$ cat src/rtl/naneye_pkg.sv
`default_nettype none
// ============================================================================
// Module   : naneye_pkg
// Brief    : Shared types, framing constants and Manchester helper for the
//            NanEye transmit encoder.
// Revision : 1.0 - initial release
// ============================================================================
package naneye_pkg;

    typedef enum logic [1:0] {
        ST_IDLE  = 2'd0,
        ST_FSYNC = 2'd1,
        ST_WORD  = 2'd2,
        ST_GAP   = 2'd3
    } tx_state_t;

    localparam logic START_BIT   = 1'b1;
    localparam logic STOP_BIT    = 1'b0;
    localparam int   WORD_BITS   = 12;
    localparam int   WORD_HALVES = 2 * WORD_BITS;

    // '1' is high-then-low, '0' is low-then-high.
    function automatic logic manchester_half(input logic bit_val, input logic second_half);
        return bit_val ^ second_half;
    endfunction

    function automatic int cnt_width(input int n);
        return (n > 1) ? $clog2(n) : 1;
    endfunction

endpackage
`default_nettype wire

$ cat src/rtl/naneye_tx_baud.sv
`default_nettype none
// ============================================================================
// Module   : naneye_tx_baud
// Brief    : Half-bit tick divider; held in restart while the transmitter idles.
// Revision : 1.0 - initial release
// ============================================================================
module naneye_tx_baud #(
    parameter int C_HALF_BIT_CYC = 3
) (
    input  logic CLOCK,
    input  logic RESET_N,
    input  logic i_run,
    output logic o_tick
);

    localparam int c_cnt_w = (C_HALF_BIT_CYC > 1) ? $clog2(C_HALF_BIT_CYC) : 1;
    localparam logic [c_cnt_w-1:0] c_cnt_last = c_cnt_w'(C_HALF_BIT_CYC - 1);

    logic [c_cnt_w-1:0] r_cnt;

    always_ff @(posedge CLOCK or negedge RESET_N) begin
        if (!RESET_N) begin
            r_cnt <= '0;
        end else if (!i_run || (r_cnt == c_cnt_last)) begin
            r_cnt <= '0;
        end else begin
            r_cnt <= r_cnt + 1'b1;
        end
    end

    // Tick marks the last cycle of a half-bit, so state advances on its edge.
    assign o_tick = i_run && (r_cnt == c_cnt_last);

endmodule
`default_nettype wire

$ cat src/rtl/naneye_tx_encoder.sv
`default_nettype none
// ============================================================================
// Module   : naneye_tx_encoder
// Brief    : Frames pixel words as {start, payload, stop} and emits them as a
//            Manchester stream with frame-sync preamble and inter-line gaps.
// Revision : 1.0 - initial release
// ============================================================================
module naneye_tx_encoder
    import naneye_pkg::*;
#(
    parameter int C_HALF_BIT_CYC = 3,
    parameter int C_LINE_PIX     = 250,
    parameter int C_LINES        = 250,
    parameter int C_FSYNC_BITS   = 24,
    parameter int C_GAP_BITS     = 9,
    parameter int D_WIDTH        = 10
) (
    input  logic               CLOCK,
    input  logic               RESET_N,
    input  logic               ENABLE,
    input  logic               FRAME_REQ,
    input  logic [D_WIDTH-1:0] PIX_DATA,
    input  logic               PIX_VALID,
    output logic               PIX_READY,
    output logic               SER_OUT,
    output logic               SER_OE,
    output logic               BUSY,
    output logic               FRAME_DONE,
    output logic               ERROR_OUT
);

    localparam int c_bit_w  = cnt_width((C_FSYNC_BITS > C_GAP_BITS) ? C_FSYNC_BITS : C_GAP_BITS);
    localparam int c_pix_w  = cnt_width(C_LINE_PIX);
    localparam int c_line_w = cnt_width(C_LINES);

    localparam logic [c_bit_w-1:0]  c_fsync_last = c_bit_w'(C_FSYNC_BITS - 1);
    localparam logic [c_bit_w-1:0]  c_gap_last   = c_bit_w'(C_GAP_BITS - 1);
    localparam logic [c_pix_w-1:0]  c_pix_last   = c_pix_w'(C_LINE_PIX - 1);
    localparam logic [c_line_w-1:0] c_line_last  = c_line_w'(C_LINES - 1);
    localparam logic [4:0]          c_half_last  = 5'(WORD_HALVES - 1);

    tx_state_t             r_state;
    logic [4:0]            r_hb_idx;
    logic [c_bit_w-1:0]    r_bit_cnt;
    logic [c_pix_w-1:0]    r_pix_cnt;
    logic [c_line_w-1:0]   r_line_cnt;
    logic [WORD_BITS-1:0]  r_shift;
    logic [D_WIDTH-1:0]    r_hold;
    logic                  r_full;
    logic                  r_ready;
    logic                  r_err;
    logic                  r_done_evt;
    logic                  r_ser_out;
    logic                  r_ser_oe;
    logic                  r_busy;
    logic                  r_frame_done;

    logic                  w_run;
    logic                  w_tick;
    logic                  w_abort;
    logic                  w_fsync_last;
    logic                  w_word_last;
    logic                  w_gap_last;
    logic                  w_load;
    logic                  w_accept;
    logic                  w_full_nxt;
    logic                  w_ser;
    logic [WORD_BITS-1:0]  w_word;

    assign w_run = (r_state != ST_IDLE);

    naneye_tx_baud #(
        .C_HALF_BIT_CYC(C_HALF_BIT_CYC)
    ) u_baud (
        .CLOCK  (CLOCK),
        .RESET_N(RESET_N),
        .i_run  (w_run),
        .o_tick (w_tick)
    );

    assign w_abort      = w_tick && !ENABLE;
    assign w_fsync_last = (r_state == ST_FSYNC) && r_hb_idx[0] && (r_bit_cnt == c_fsync_last);
    assign w_word_last  = (r_state == ST_WORD) && (r_hb_idx == c_half_last);
    assign w_gap_last   = (r_state == ST_GAP) && r_hb_idx[0] && (r_bit_cnt == c_gap_last);

    // Word starts: end of sync, between words of a line, end of a non-final gap.
    assign w_load = w_tick && ENABLE &&
                    (w_fsync_last ||
                     (w_word_last && (r_pix_cnt != c_pix_last)) ||
                     (w_gap_last && (r_line_cnt != c_line_last)));

    assign w_word = r_full ? {START_BIT, r_hold, STOP_BIT}
                           : {START_BIT, {D_WIDTH{1'b0}}, STOP_BIT};

    assign w_accept   = PIX_VALID && r_ready;
    assign w_full_nxt = w_abort  ? 1'b0 :
                        w_accept ? 1'b1 :
                        w_load   ? 1'b0 : r_full;

    always_comb begin
        w_ser = 1'b0;
        case (r_state)
            ST_FSYNC: w_ser = manchester_half(1'b1, r_hb_idx[0]);
            ST_WORD:  w_ser = manchester_half(r_shift[WORD_BITS-1], r_hb_idx[0]);
            default:  w_ser = 1'b0;
        endcase
    end

    always_ff @(posedge CLOCK or negedge RESET_N) begin
        if (!RESET_N) begin
            r_hold  <= '0;
            r_full  <= 1'b0;
            r_ready <= 1'b0;
        end else begin
            r_full  <= w_full_nxt;
            r_ready <= ~w_full_nxt;
            if (w_accept && !w_abort) begin
                r_hold <= PIX_DATA;
            end
        end
    end

    always_ff @(posedge CLOCK or negedge RESET_N) begin
        if (!RESET_N) begin
            r_state      <= ST_IDLE;
            r_hb_idx     <= '0;
            r_bit_cnt    <= '0;
            r_pix_cnt    <= '0;
            r_line_cnt   <= '0;
            r_shift      <= '0;
            r_err        <= 1'b0;
            r_done_evt   <= 1'b0;
            r_ser_out    <= 1'b0;
            r_ser_oe     <= 1'b0;
            r_busy       <= 1'b0;
            r_frame_done <= 1'b0;
        end else begin
            // Line outputs trail the sequencer by one cycle.
            r_ser_out    <= w_ser;
            r_ser_oe     <= w_run;
            r_busy       <= w_run;
            r_frame_done <= r_done_evt;
            r_done_evt   <= 1'b0;

            if (r_state == ST_IDLE) begin
                if (ENABLE && FRAME_REQ) begin
                    r_state <= ST_FSYNC;
                    r_err   <= 1'b0;
                end
            end else if (w_tick) begin
                if (!ENABLE) begin
                    r_state    <= ST_IDLE;
                    r_hb_idx   <= '0;
                    r_bit_cnt  <= '0;
                    r_pix_cnt  <= '0;
                    r_line_cnt <= '0;
                end else begin
                    case (r_state)
                        ST_FSYNC: begin
                            r_hb_idx <= {4'd0, ~r_hb_idx[0]};
                            if (r_hb_idx[0]) begin
                                if (r_bit_cnt == c_fsync_last) begin
                                    r_bit_cnt <= '0;
                                    r_state   <= ST_WORD;
                                end else begin
                                    r_bit_cnt <= r_bit_cnt + 1'b1;
                                end
                            end
                        end
                        ST_WORD: begin
                            if (r_hb_idx == c_half_last) begin
                                r_hb_idx <= '0;
                                if (r_pix_cnt == c_pix_last) begin
                                    r_pix_cnt <= '0;
                                    r_state   <= ST_GAP;
                                end else begin
                                    r_pix_cnt <= r_pix_cnt + 1'b1;
                                end
                            end else begin
                                r_hb_idx <= r_hb_idx + 5'd1;
                                if (r_hb_idx[0]) begin
                                    r_shift <= {r_shift[WORD_BITS-2:0], 1'b0};
                                end
                            end
                        end
                        ST_GAP: begin
                            r_hb_idx <= {4'd0, ~r_hb_idx[0]};
                            if (r_hb_idx[0]) begin
                                if (r_bit_cnt == c_gap_last) begin
                                    r_bit_cnt <= '0;
                                    if (r_line_cnt == c_line_last) begin
                                        r_line_cnt <= '0;
                                        r_state    <= ST_IDLE;
                                        r_done_evt <= 1'b1;
                                    end else begin
                                        r_line_cnt <= r_line_cnt + 1'b1;
                                        r_state    <= ST_WORD;
                                    end
                                end else begin
                                    r_bit_cnt <= r_bit_cnt + 1'b1;
                                end
                            end
                        end
                        default: r_state <= ST_IDLE;
                    endcase

                    if (w_load) begin
                        r_shift <= w_word;
                        if (!r_full) begin
                            r_err <= 1'b1;
                        end
                    end
                end
            end
        end
    end

    assign PIX_READY  = r_ready;
    assign SER_OUT    = r_ser_out;
    assign SER_OE     = r_ser_oe;
    assign BUSY       = r_busy;
    assign FRAME_DONE = r_frame_done;
    assign ERROR_OUT  = r_err;

endmodule
`default_nettype wire

$ cat config.mk
export PLATFORM = ihp-sg13g2
export DESIGN_NAME = naneye_tx_encoder
export DESIGN_NICKNAME = d
export VERILOG_FILES = /design/src/rtl/naneye_pkg.sv /design/src/rtl/naneye_tx_baud.sv /design/src/rtl/naneye_tx_encoder.sv
export SDC_FILE = /design/constraint.sdc
export NUM_CORES = 1
export LEC_CHECK = 0
export ABC_AREA = 1
export CORE_UTILIZATION = 30
export CTS_BUF_LIST = sg13g2_buf_16
export DETAILED_ROUTE_END_ITERATION = 16
export DONT_BUFFER_PORTS = 1
export PLACE_DENSITY = 0.42
export SLEW_MARGIN = 20
export SYNTH_ARGS = -nofsm -noshare
export SYNTH_HDL_FRONTEND = slang
export SYNTH_SLANG_ARGS = --single-unit
$ cat constraint.sdc
create_clock -name CLOCK -period 1.5 [get_ports CLOCK]
set_clock_uncertainty 0.2 [all_clocks]
set_input_delay 0.375 -clock CLOCK [delete_from_list [all_inputs] [get_ports CLOCK]]
set_output_delay 0.375 -clock CLOCK [all_outputs]
set_load 0.1 [all_outputs]
# == Word-level counts from Yosys, hierarchy flattened ==
# Index checks and enable logic that the tools add are counted.
# word_totals
n_memories,0
reg_bits,59
out_inout_bits,6
word_cells,141
in_bits,15
ramBits,0
latch_bits,0
romBits,0
# classes
div,0
shifts,0
n_eq_ne,29
addsub,5
bitwise,4
reduce_logical,35
mux,53
n_mul,0
order_cmp,0
# ops
operator,count
8-bit two-way mux,9
12-bit two-way mux,4
5-bit two-way mux,7
2-bit two-way mux,12
5-bit one-hot mux with 2 select lines,2
8-bit by 1-bit adder with 8-bit output (second input constant),2
8-bit equality test (second input constant),2
1-bit two-way mux,16
4-bit by 2-bit inequality test with 1-bit output (second input constant),4
8-bit inequality test (second input constant),2
5-bit AND reduction,3
1-bit logical AND,14
2-bit by 1-bit inequality test with 1-bit output (second input constant),7
2-bit nonzero test,6
11-bit two-way mux,1
5-bit by 1-bit adder with 5-bit output (second input constant),2
5-bit equality test (second input constant),2
4-bit by 3-bit inequality test with 1-bit output (second input constant),2
8-bit AND reduction,1
2-bit equality test (second input constant),3
3-bit inequality test (second input constant),2
2-bit one-hot mux with 3 select lines,1
6-bit AND reduction,1
5-bit by 4-bit equality test with 1-bit output (second input constant),1
14 further kinds,20

# == Logic depth before layout (Yosys ltp) ==
# Gate-level depths: netlist of run 1.
# depth
word_depth,10
mapped_depth,12
mapped_depth_nobuf,11

# == By module ==
# From an unflattened synthesis of run 1, not the netlist that was laid out.
# hier_totals
hier_cells,370
hier_area_um2,5642.6
# by_module_without_submodules
mod,n_inst,cells_per_inst,area_each_um2,seq_area_each_um2
naneye_tx_encoder,1,361,5466.6,2743.4
naneye_tx_baud,1,9,176.0,98.0

# == Worst setup path before layout of run 1 ==
# Ideal clock, no wire load.
# synth_timing
kind,input port to flip-flop
from,input port ENABLE
to,register r_bit_cnt[4]
t_required_ps,1179
arrival_time_ps,1121
n_path_buf,2
setup_ps,121
slack_ps,57
path_stages,10
cell_sequence,buf_1 nor2_1 inv_2 nand2_2 o21ai_1 buf_4 nor2b_2 nand2_1 xnor2_1 nor2_1
# synth_between
elab_chain_cells,2
word_cells_on_any_way,5
cone_classes,eq/ne: 3; mux: 1; reduce/logical: 1
# synth_lines
item,line,rtl
from (decl),naneye_tx_encoder.sv:20,"input logic ENABLE,"
3-bit by 1-bit inequality test with 1-bit output (no line) or 3-bit inequality test (tied branches),-,
5-bit AND reduction (no line),-,
to (signal assigned),naneye_tx_encoder.sv:166,r_bit_cnt <= r_bit_cnt + 1'b1;
to (signal assigned),naneye_tx_encoder.sv:200,r_bit_cnt <= r_bit_cnt + 1'b1;
to (decl),naneye_tx_encoder.sv:44,logic [c_bit_w-1:0] r_bit_cnt;
# Several ways; a longest one is shown, not always the timed one.
# A chain may end at the register's enable or synchronous reset.

# == Worst setup path after layout of run 1 ==
# layout_timing
from,register r_hb_idx[2]
to,register r_shift[6]
# layout_between
elab_chain_cells,8
word_cells_on_any_way,11
cone_classes,eq/ne: 2; mux: 1; reduce/logical: 8
# layout_lines
item,line,rtl
from (decl),naneye_tx_encoder.sv:43,logic [4:0] r_hb_idx;
from (signal assigned),naneye_tx_encoder.sv:160,"r_hb_idx <= {4'd0, ~r_hb_idx[0]};"
from (signal assigned),naneye_tx_encoder.sv:180,r_hb_idx <= r_hb_idx + 5'd1;
from (signal assigned),naneye_tx_encoder.sv:187,"r_hb_idx <= {4'd0, ~r_hb_idx[0]};"
5-bit equality test (*),"naneye_tx_encoder.sv:83, naneye_tx_encoder.sv:171",
1-bit logical AND,naneye_tx_encoder.sv:83,assign w_word_last = (r_state == ST_WORD) && (r_hb_idx == c_half_last);
1-bit logical AND,naneye_tx_encoder.sv:89,(w_word_last && (r_pix_cnt != c_pix_last)) ||
1-bit logical OR,naneye_tx_encoder.sv:88,(w_fsync_last ||
1-bit logical OR,naneye_tx_encoder.sv:89,
1-bit logical AND,naneye_tx_encoder.sv:87,assign w_load = w_tick && ENABLE &&
2-bit inequality test (no line) or 2-bit nonzero test (tied branches),-,
6-bit AND reduction (no line),-,
to (signal assigned),naneye_tx_encoder.sv:182,"r_shift <= {r_shift[WORD_BITS-2:0], 1'b0};"
to (signal assigned),naneye_tx_encoder.sv:208,r_shift <= w_word;
to (decl),naneye_tx_encoder.sv:47,logic [WORD_BITS-1:0] r_shift;
# Mark *: on every way between the ends. The rest lies on a longest branch, timed or not.

==> results of run 1 <==
-- layout make-up --
class	instances	share of cell area
Clock buffer	17	0.116
Inverter	49	0.0420
Timing Repair Buffer	58	0.0760
Sequential cell	58	0.428
Multi-Input combinational cell	232	0.334
Clock inverter	6	0.00490
-- registers in the layout (all words and copies together) (netlist names), 2 cells and up --
signal        cells
u_baud.r_cnt      2
r_line_cnt        8
r_shift          11
r_hb_idx          5
r_pix_cnt         8
r_hold           10
r_bit_cnt         5
r_state           2
-- power by group through the flow --
stage / Clock [mW] / Sequential [mW] / Combinational (mW)
after floorplan: 0 / 3.06 / 0.721
after global placement: 0 / 3.02 / 1.03
after detailed placement: 0 / 3.02 / 1.02
after CTS: 2.27 / 3.01 / 1.03
after global routing: 2.34 / 3.06 / 1.21
final: 2.23 / 3.02 / 1.09
-- cell usage after synthesis, types with 3 or more instances --
master,n,area [um2]
mux2_1,9,163
nand2b_1,5,45.4
nand2_1,58,421
nand2b_2,7,102
nor2_2,3,32.7
dfrbpq_1,58,2840
nand2_2,4,43.5
buf_1,3,21.8
nand3_1,16,145
nand4_1,3,32.7
inv_1,46,250
nor2_1,35,254
nor2b_1,23,209
a21oi_1,24,218
o21ai_1,19,172
nor3_1,8,72.6
a22oi_1,5,54.2
nor3_2,3,49.0
-- metrics by stage --
step	setup slack [ns]	TNS, ns	hold slack (ns)	total power, mW
CTS	0.00891	0	0.0460	6.31
finish	0.0545	0	0.0686	6.33
global placement	-0.0666	-0.477	-0.0127	4.05
detailed placement	-0.0461	-0.266	-0.0124	4.05
global route	-0.0790	-0.701	0.0434	6.61
floorplan	0.0575	0	-0.0164	3.78
-- worst max-delay path, delay by kind of cell (launching register included) --
family                 cells  cell delay, ns
DFF                        1            0.18
buffers and inverters      2            0.19
and+or+nand+nor            9            0.77
-- kinds of logic after synthesis --
| logic type | count (synthesis) | share of synthesized area |
|---|---|---|
| AND/OR/NAND/NOR | 169 | 0.272 |
| flip-flops | 58 | 0.530 |
| buffers and inverters | 57 | 0.0687 |
| AO/OA/AOI/OAI | 51 | 0.0910 |
| multiplexers | 9 | 0.0305 |
| XOR/XNOR | 3 | 0.00812 |
-- layer usage --
| layer | wire length, um | global-route usage |
|---|---|---|
| Metal2 | 4420 | 0.104 |
| Metal4 | 220 | 0.000160 |
| Metal5 | 0 | 0 |
| Metal3 | 4270 | 0.0808 |
-- worst paths after layout --
kind,start,endpoint,cells after the start
max,r_hb_idx[2],r_shift[6],11
min,RESET_N,r_hold[8],0
max reg2reg,r_hb_idx[2],r_shift[6],11
min reg2reg,u_baud.r_cnt[1],u_baud.r_cnt[0],1
max in group asynchronous,RESET_N,u_baud.r_cnt[1],0
min in group CLOCK,ENABLE,r_pix_cnt[0],2
-- placed cells by master, fill, tap and decap left out, types with 16 or more instances in the layout --
master,Yosys,final
dfrbpq_1,58,54
nand2_1,58,54
inv_1,46,50
buf_1,3,38
nor2_1,35,25
a21oi_1,24,23
o21ai_1,19,19
nor2b_1,23,19
buf_16,0,17
nand3_1,16,16
-- repair_timing --
action                     in CTS  in global routing
hold endpoints to repair        1                  0
setup buffers                   0                 15
resized for setup               3                 33
setup endpoints to repair      10                 36
hold buffers                    1                  0
pin swaps                       1                 14
==> load_flow_metrics.sql, run 1 <==
INSERT INTO impl_metrics (metric_group, metric, value, unit) VALUES
('worst_setup_path', 'path_common_cell', 'nand3_1', ''),
('route', 'totalWireLength', '8910', 'um'),
('clock_tree', 'htreeDepth', '4', ''),
('layout', 'nFillCells', '1095', ''),
('timing', 'rsz0062_at_grt', 'true', ''),
('run_status', 'result_of_the_run', 'finished with violations', ''),
('synthesis', 'postSynthRegisterBits', '58', ''),
('clock_tree', 'worstSkewPairLatency', '0.21', 'ns'),
('synthesis', 'post_synth.cell_area_avg', '15.4', 'um2'),
('worst_setup_path', 'worst-setup-path-type', 'flop to flop', ''),
('layout', 'layout.cells.non_filler', '420', ''),
('synthesis', 'netlist-cell-type-count', '30', ''),
('flow_run', 'cap_viol_max_count', '0', ''),
('timing', 'worst-slew-pin-transition', '0.436', 'ns'),
('layout', 'insertedDiodeCount', '0', ''),
('floorplanning', 'die_span_y', '169', 'um'),
('worst_setup_path', 'cp_cell_sequence', 'nand3_1, nor3_2, nand3_1, nand3_1, buf_2, nand2_2, buf_4, nand2_1, nand2_1, nor2_2, nor2b_1', ''),
('power_and_ir_drop', 'power_switching', '1.37', 'mW'),
('place', 'dpl.hpwl', '6400', 'um'),
('synthesis', 'ys_seq_area_frac', '0.530', ''),
('place', 'place.port_buffers', '0', ''),
('power_and_ir_drop', 'combPwrFrac', '0.171', ''),
('timing', 'hold_viol', '0', ''),
('global_route', 'grt_overflow', '0', ''),
('route', 'detail-route-antenna-nets', '0', ''),
('global_route', 'antenna_found_initial', '0', ''),
('worst_hold_path', 'hp-class', 'input port to asynchronous set/reset pin', ''),
('timing', 'fanout_violations', '1', ''),
('route', 'drt_first_iter_violations', '71', ''),
('global_route', 'first_global_vias', '2476', ''),
('layout', 'layout.area.seq', '2850', 'um2'),
('power_and_ir_drop', 'power_share_of_the_clock_group', '0.352', ''),
('layout', 'layout.nets', '431', ''),
('power_and_ir_drop', 'sw_frac_of_total', '0.217', ''),
('run_status', 'failed_checks', 'fanout limit', ''),
('floorplanning', 'die-area', '28400', 'um2'),
('timing', 'final.min_clock_period', '1.45', 'ns'),
('clock_tree', 'tritoncts.num_buffers', '17', ''),
('synthesis', 'synthesis.area', '5360', 'um2'),
('worst_setup_path', 'timing.critical_path.to_type', 'flop', ''),
('worst_setup_path', 'startpoint_type_of_the_worst_setup_path', 'flop', ''),
('clock_tree', 'cts_tree', 'done', ''),
('route', 'via_per_inst', '5.65', ''),
('clock_tree', 'clock-sinks', '58', ''),
('place', 'placedInstanceArea', '5620', 'um2'),
('timing', 'timing_max_transition_violations_final', '0', ''),
('power_and_ir_drop', 'p_per_cell_area', '951', 'nW/um2'),
('timing', 'maxSlewHeadroom', '0.826', ''),
('worst_setup_path', 'crit_arrival', '1.34', 'ns'),
('worst_setup_path', 'cp_slowest_cell', 'dfrbpq_1', ''),
('layout', 'fraction_of_layout_cells_with_a_size_suffix_above_1', '0.200', ''),
('worst_setup_path', 'critical_path.max_stage_delay', '0.18', 'ns'),
('power_and_ir_drop', 'power.static_leakage', '687', 'nW'),
('clock_tree', 'clock_tree.buffer_depth', '2', ''),
('floorplanning', 'core', '17100', 'um2'),
('synthesis', 'syn-num-nets', '362', ''),
('route', 'avgRoutedWirePerCell', '21.2', 'um'),
('global_route', 'grt_pass1_wl', '14500', 'um'),
('worst_setup_path', 'timing.critical_path.required', '1.39', 'ns'),
('synthesis', 'dominantRegCellSynth', 'dfrbpq_1', ''),
('floorplanning', 'starting_density_of_the_core', '0.314', ''),
('layout', 'finalInstanceArea', '6660', 'um2'),
('route', 'via_count', '2371', ''),
('synthesis', 'yosys_warnings', '1', ''),
('timing', 'fmaxAchievable', '692', 'MHz'),
('global_route', 'track_usage', '0.0457', ''),
('place', 'placedCellCount', '381', ''),
('floorplanning', 'num_tap_cells', '0', ''),
('layout', 'area_of_the_multi_input_gates', '2220', 'um2'),
('layout', 'finish.utilization', '0.390', ''),
('route', 'detail_route.drc_violations', '0', '');
No activity file was read; power rests on OpenSTA's default activity.
==> inputs of run 2 (changes only) <==
--- a/config.mk
+++ b/config.mk
@@ -6,11 +6,13 @@
 export NUM_CORES = 1
 export LEC_CHECK = 0
 export ABC_AREA = 1
+export CELL_PAD_IN_SITES_DETAIL_PLACEMENT = 2
+export CELL_PAD_IN_SITES_GLOBAL_PLACEMENT = 2
 export CORE_UTILIZATION = 30
 export CTS_BUF_LIST = sg13g2_buf_16
 export DETAILED_ROUTE_END_ITERATION = 16
 export DONT_BUFFER_PORTS = 1
-export PLACE_DENSITY = 0.42
+export PLACE_DENSITY = 0.6
 export SLEW_MARGIN = 20
 export SYNTH_ARGS = -nofsm -noshare
 export SYNTH_HDL_FRONTEND = slang
==> run 2 against run 1 <==
The flow still finishes with violations (fanout limit). Non-clock buffer count rose by 1. Combinational power rose by 6%. Wire length rose by 18%. Sequential share of layout area fell by 0.51 points. Total power rose by 1.5%. Register-to-register slack got worse by 0.03 ns. Via count rose by 3.1%. Cell count rose by 0.24%. Utilization rose by 0.50 points. Final area rose by 1.3%. Setup slack got worse by 0.030 ns. Fmax fell by 2.0%. Largest cell class unchanged. Largest power group unchanged. Highest routed layer unchanged.
==> load_flow_metrics.sql, run 2 (same netlist as run 1, synthesis figures left out) <==
INSERT INTO impl_metrics (metric_group, metric, value, unit) VALUES
('timing', 'fanout_violations', '1', ''),
('worst_setup_path', 'worst-setup-path-type', 'flop to flop', ''),
('timing', 'final.min_clock_period', '1.48', 'ns'),
('floorplanning', 'starting_density_of_the_core', '0.314', ''),
('timing', 'worst-slew-pin-transition', '0.431', 'ns'),
('clock_tree', 'clock_tree.buffer_depth', '2', ''),
('route', 'detail-route-antenna-nets', '0', ''),
('global_route', 'track_usage', '0.0548', ''),
('route', 'detailroute.wirelength.metal3', '4480', 'um'),
('route', 'drt-metal2-wl', '6050', 'um'),
('place', 'placedCellCount', '387', ''),
('timing', 'fmaxAchievable', '678', 'MHz'),
('floorplanning', 'num_tap_cells', '0', ''),
('clock_tree', 'worstSkewPairLatency', '0.21', 'ns'),
('global_route', 'antenna_found_initial', '0', ''),
('worst_hold_path', 'hp-class', 'input port to asynchronous set/reset pin', ''),
('global_route', 'first_global_vias', '2768', ''),
('clock_tree', 'clock-sinks', '58', ''),
('global_route', 'grt_pass1_wl', '17400', 'um'),
('layout', 'insertedDiodeCount', '0', ''),
('route', 'drt_first_iter_violations', '80', ''),
('run_status', 'failed_checks', 'fanout limit', ''),
('floorplanning', 'core', '17100', 'um2'),
('layout', 'commonest_non_fill_non_tap_cells_in_the_layout', 'dfrbpq_1, nand2_1, inv_1, buf_1, a21oi_1', ''),
('layout', 'largest_registers', 'r_shift: 11 flops, r_hold: 10 flops', ''),
('layout', 'flow.area_growth_from_synthesis', '25.8', '%'),
('layout', 'fraction_of_layout_cells_with_a_size_suffix_above_1', '0.223', ''),
('clock_tree', 'path_clk_slew', '0.02', 'ns'),
('run_status', 'result_of_the_run', 'finished with violations', ''),
('layout', 'top_register', 'r_shift', ''),
('timing', 'post-route-period-util', '0.983', ''),
('global_route', 'grt_overflow', '0', ''),
('route', 'via_per_inst', '5.81', ''),
('power_and_ir_drop', 'totalPowerFinal', '6.43', 'mW'),
('floorplanning', 'die-width', '169', 'um'),
('worst_setup_path', 'timing.critical_path.to_type', 'flop', ''),
('timing', 'timing_max_transition_violations_final', '0', ''),
('layout', 'largest_reg_flops', '11', ''),
('power_and_ir_drop', 'p_per_cell_area', '953', 'nW/um2'),
('floorplanning', 'die-area', '28400', 'um2'),
('timing', 'maxSlewHeadroom', '0.828', ''),
('timing', 'final.setup.tns', '0', 'ns'),
('worst_setup_path', 'startpoint_type_of_the_worst_setup_path', 'flop', ''),
('route', 'avgRoutedWirePerCell', '25.1', 'um'),
('route', 'drtPass1Iterations', '4', ''),
('global_route', 'grt_start_max_net_pins', '59', ''),
('floorplanning', 'boundaryPins', '21', ''),
('place', 'dpl.hpwl', '7470', 'um'),
('layout', 'nFillCells', '1164', ''),
('layout', 'layout.cells.non_filler', '421', ''),
('layout', 'most_common_library_cell_in_the_layout_ignoring_fill_and_taps', 'dfrbpq_1', ''),
('clock_tree', 'cts_tree', 'done', ''),
('route', 'totalWireLength', '10600', 'um'),
('worst_setup_path', 'crit_arrival', '1.37', 'ns'),
('route', 'detailroute.wirelength.metal4', '23', 'um'),
('clock_tree', 'cts_root_buf', 'buf_16', ''),
('timing', 'hold_viol', '0', ''),
('floorplanning', 'die_span_y', '169', 'um'),
('flow_run', 'cap_viol_max_count', '0', ''),
('place', 'place.port_buffers', '0', ''),
('worst_setup_path', 'worst-path-max-fanout', '4', ''),
('clock_tree', 'tritoncts.num_buffers', '17', ''),
('power_and_ir_drop', 'power.static_leakage', '677', 'nW'),
('place', 'globalplace.congestion', '0.475', ''),
('worst_setup_path', 'timing.critical_path.required', '1.39', 'ns'),
('floorplanning', 'floorplan.rows', '34', ''),
('route', 'detail_route.drc_violations', '0', ''),
('clock_tree', 'htreeDepth', '4', ''),
('timing', 'setup_viol', '0', ''),
('power_and_ir_drop', 'irDropWorstVdd', '6.29', 'mV'),
('route', 'via_count', '2444', ''),
('layout', 'layout.nets', '432', ''),
('timing', 'rsz0062_at_grt', 'true', '');
==> run 2: area by class of cell <==
type,count,area (um2),share of cell area
sequential,58,2850,0.423
multi-input combinational,232,2250,0.333
clock buffer,17,771,0.114
timing repair buffer,59,555,0.0823
inverter,49,287,0.0425
clock inverter,6,32.7,0.00484
==> run 2: per-layer routing <==
layer,up-vias,GRT usage,part of all wire
Metal1,1306,-,-
Metal2,1133,0.138,0.57
Metal4,0,0,0.0022
Metal5,-,0,0
Metal3,5,0.0866,0.42
==> run 2: timing repair <==
item	CTS	global route
gates cloned	0	0
endpoints found under the hold margin	1	0
gates resized for setup	4	43
hold buffers	1	0
setup buffers	1	9
pin swaps	3	20
setup endpoints to repair	3	26
==> run 2: stage by stage <==
stage	util	cell area, um2	setup slack, ns	hold slack [ns]
after floorplan	-	5360	0.0575	-0.0164
after global placement	0.332	5670	0.00580	-0.0139
after detailed placement	0.332	5670	0.00111	-0.00934
after CTS	0.381	6510	0.00253	0.0502
after global routing	0.395	6740	-0.0786	0.0372
final	0.395	6740	0.0249	0.0613
==> run 2: path summary, 6_finish.rpt <==
path	from	endpoint	slack, ns	cells past startpoint
worst max-delay path	r_hb_idx[1]	r_shift[10]	0.02	9
worst min-delay path	RESET_N	r_hold[8]	0.06	0
worst max register to register	r_hb_idx[1]	r_shift[10]	0.02	9
worst min register to register	u_baud.r_cnt[1]	u_baud.r_cnt[1]	0.06	1
max in group asynchronous	RESET_N	r_pix_cnt[2]	1.00	0
min in group CLOCK	u_baud.r_cnt[1]	u_baud.r_cnt[1]	0.06	1
==> run 2: worst max-delay path: stages (launching register included) <==
cell and delay (ns):
dfrbpq_2 0.19, nand3_1 0.13, nor3_2 0.16, nand3_1 0.14, nand3_1 0.11, nand3_1 0.12
buf_2 0.13, nor2b_2 0.08, nor2_2 0.05, nor2b_1 0.05
==> run 2: report_power, final <==
part / switching, mW / internal (mW) / total, mW
clock: 0.613 / 1.64 / 2.26
combinational: 0.619 / 0.532 / 1.15
sequential: 0.223 / 2.80 / 3.02
==> inputs of run 3 (changes only) <==
==> constraint.sdc (replaced) <==
create_clock -name CLOCK -period 1.3 [get_ports CLOCK]
set_clock_uncertainty 0.2 [all_clocks]
set_input_delay 0.325 -clock CLOCK [delete_from_list [all_inputs] [get_ports CLOCK]]
set_output_delay 0.325 -clock CLOCK [all_outputs]
set_load 0.1 [all_outputs]
==> run 3 against run 2 <==
Critical endpoint is now r_line_cnt[6]. Wire length grew 29%. Utilization grew 6.5 points. Critical path type unchanged. Die area is the same. Flip-flop and latch count is the same. Combinational power grew 65%. Non-clock buffer count grew 96. Register-to-register slack lost 0.23 ns. Final area grew 16%. The run ends with fanout limit, setup timing unresolved. Via count grew 14%.
==> load_flow_metrics.sql, run 3 (same netlist as run 1, synthesis figures left out) <==
INSERT INTO impl_metrics (metric_group, metric, value, unit) VALUES
('layout', 'finish.utilization', '0.460', ''),
('route', 'avgRoutedWirePerCell', '25.9', 'um'),
('worst_setup_path', 'worst-setup-path-type', 'flop to flop', ''),
('clock_tree', 'cts_tree', 'done', ''),
('route', 'via_per_inst', '5.29', ''),
('layout', 'most_common_library_cell_in_the_layout_ignoring_fill_and_taps', 'buf_1', ''),
('route', 'via_count', '2775', ''),
('route', 'detail-route-antenna-nets', '0', ''),
('worst_setup_path', 'worst-path-max-fanout', '4', ''),
('worst_setup_path', 'crit_arrival', '1.40', 'ns'),
('floorplanning', 'num_tap_cells', '0', ''),
('power_and_ir_drop', 'p_per_cell_area', '1020', 'nW/um2'),
('clock_tree', 'worstSkewPairLatency', '0.21', 'ns'),
('floorplanning', 'floorplan.rows', '34', ''),
('clock_tree', 'clock_tree.buffer_depth', '2', ''),
('clock_tree', 'cts_root_buf', 'buf_16', ''),
('route', 'totalWireLength', '13600', 'um'),
('floorplanning', 'starting_density_of_the_core', '0.314', ''),
('layout', 'layout.nets', '528', ''),
('global_route', 'grt_start_max_net_pins', '59', ''),
('clock_tree', 'htreeDepth', '4', ''),
('layout', 'largest_registers', 'r_shift: 11 flops, r_hold: 10 flops', ''),
('global_route', 'first_global_vias', '3081', ''),
('layout', 'insertedDiodeCount', '0', ''),
('route', 'detail_route.drc_violations', '0', ''),
('floorplanning', 'die-area', '28400', 'um2'),
('layout', 'commonest_non_fill_non_tap_cells_in_the_layout', 'buf_1, dfrbpq_1, inv_1, nand2_1', ''),
('route', 'drtPass1Iterations', '4', ''),
('power_and_ir_drop', 'power.static_leakage', '626', 'nW'),
('place', 'globalplace.congestion', '0.479', ''),
('worst_setup_path', 'timing.critical_path.required', '1.20', 'ns'),
('timing', 'maxSlewHeadroom', '0.911', ''),
('global_route', 'grt_overflow', '0', ''),
('timing', 'fanout_violations', '1', ''),
('timing', 'setup_viol', '48', ''),
('timing', 'final.min_clock_period', '1.50', 'ns'),
('worst_setup_path', 'timing.critical_path.to_type', 'flop', ''),
('run_status', 'failed_checks', 'fanout limit, setup timing', ''),
('clock_tree', 'clock-sinks', '58', ''),
('route', 'drt_first_iter_violations', '93', ''),
('worst_setup_path', 'startpoint_type_of_the_worst_setup_path', 'flop', ''),
('layout', 'top_register', 'r_shift', ''),
('run_status', 'result_of_the_run', 'finished with violations', ''),
('floorplanning', 'core', '17100', 'um2'),
('timing', 'final_critical_path_setup_slack', '-0.200', 'ns'),
('clock_tree', 'path_clk_slew', '0.02', 'ns'),
('timing', 'hold_viol', '0', ''),
('place', 'place.port_buffers', '0', ''),
('timing', 'timing_max_transition_violations_final', '0', ''),
('timing', 'fmaxAchievable', '667', 'MHz'),
('floorplanning', 'die-width', '169', 'um'),
('power_and_ir_drop', 'irDropWorstVdd', '27.5', 'mV'),
('layout', 'largest_reg_flops', '11', ''),
('timing', 'rsz0062_at_grt', 'true', ''),
('floorplanning', 'boundaryPins', '21', ''),
('place', 'dpl.hpwl', '8420', 'um'),
('global_route', 'track_usage', '0.0653', ''),
('timing', 'worst-slew-pin-transition', '0.222', 'ns'),
('timing', 'final.setup.tns', '-5.91', 'ns'),
('global_route', 'grt_pass1_wl', '20600', 'um'),
('layout', 'flow.area_growth_from_synthesis', '46.6', '%'),
('floorplanning', 'die_span_y', '169', 'um'),
('timing', 'post-route-period-util', '1.15', ''),
('flow_run', 'cap_viol_max_count', '0', ''),
('global_route', 'antenna_found_initial', '0', ''),
('layout', 'fraction_of_layout_cells_with_a_size_suffix_above_1', '0.293', ''),
('clock_tree', 'tritoncts.num_buffers', '17', ''),
('worst_hold_path', 'hp-class', 'input port to asynchronous set/reset pin', '');
run 3: cell count changes in the layout (fill, tap and decap cells not counted), sizes merged:
cell and delta:
buf +95, dlygate4sd3 +1, inv +8
run 3: critical path, stage by stage (launching register included):
cell	delay [ns]
dfrbpq_1	0.18
nor2b_2	0.13
nand2_2	0.09
buf_2	0.09
nor2_2	0.07
inv_2	0.05
nand2_2	0.05
inv_2	0.04
nor2_2	0.09
buf_2	0.12
o21ai_1	0.09
buf_1	0.09
nor2b_1	0.06
run 3: path summary, 6_finish.rpt:
| path | cells after the start | from | slack, ns | end |
|---|---|---|---|---|
| worst max-delay path | 12 | u_baud.r_cnt[1] | -0.20 | r_line_cnt[6] |
| worst min-delay path | 0 | RESET_N | 0.02 | r_hold[9] |
| worst min register to register | 2 | r_shift[1] | 0.10 | r_shift[1] |
| worst max register to register | 12 | u_baud.r_cnt[1] | -0.20 | r_line_cnt[6] |
| min in group CLOCK | 2 | ENABLE | 0.02 | r_pix_cnt[0] |
| max in group asynchronous | 1 | RESET_N | 0.43 | r_hold[4] |
run 3: final cells by class:
class / instances / area, um2
fill: 1118 / 9230
sequential: 58 / 2850
multi-input combinational: 232 / 2410
timing repair buffer: 155 / 1460
clock buffer: 17 / 771
inverter: 49 / 296
clock inverter: 14 / 76.2
run 3: power by group:
| part | internal, mW | total, mW | switching [mW] |
|---|---|---|---|
| sequential | 3.23 | 3.43 | 0.203 |
| clock | 1.92 | 2.70 | 0.782 |
| combinational | 0.889 | 1.90 | 1.01 |
| total | 6.03 | 8.03 | 2.00 |
run 3: per-layer routing:
layer,routed length (um),track usage
Metal2,8200,0.175
Metal3,5320,0.0937
Metal4,81,0.00176
Metal5,0,0
run 3: repair_timing:
item	CTS	global route
pin swaps	23	21
endpoints found under the setup margin	46	51
endpoints found under the hold margin	1	3
setup buffers	26	43
hold buffers	1	1
resized for setup	50	52
run 3: through the flow:
stage	cell area, um2	setup WS, ns	hold slack, ns	total power [mW]	cells
6_report	7860	-0.200	0.0151	8.03	525
2_1_floorplan	5390	-0.0919	-0.0164	4.38	347
4_1_cts	7480	-0.176	0.0100	7.82	503
3_3_place_gp	6170	-0.144	-0.0147	4.87	446
5_1_grt	7860	-0.319	-0.000873	8.38	525
3_5_place_dp	6170	-0.181	-0.0101	4.93	446
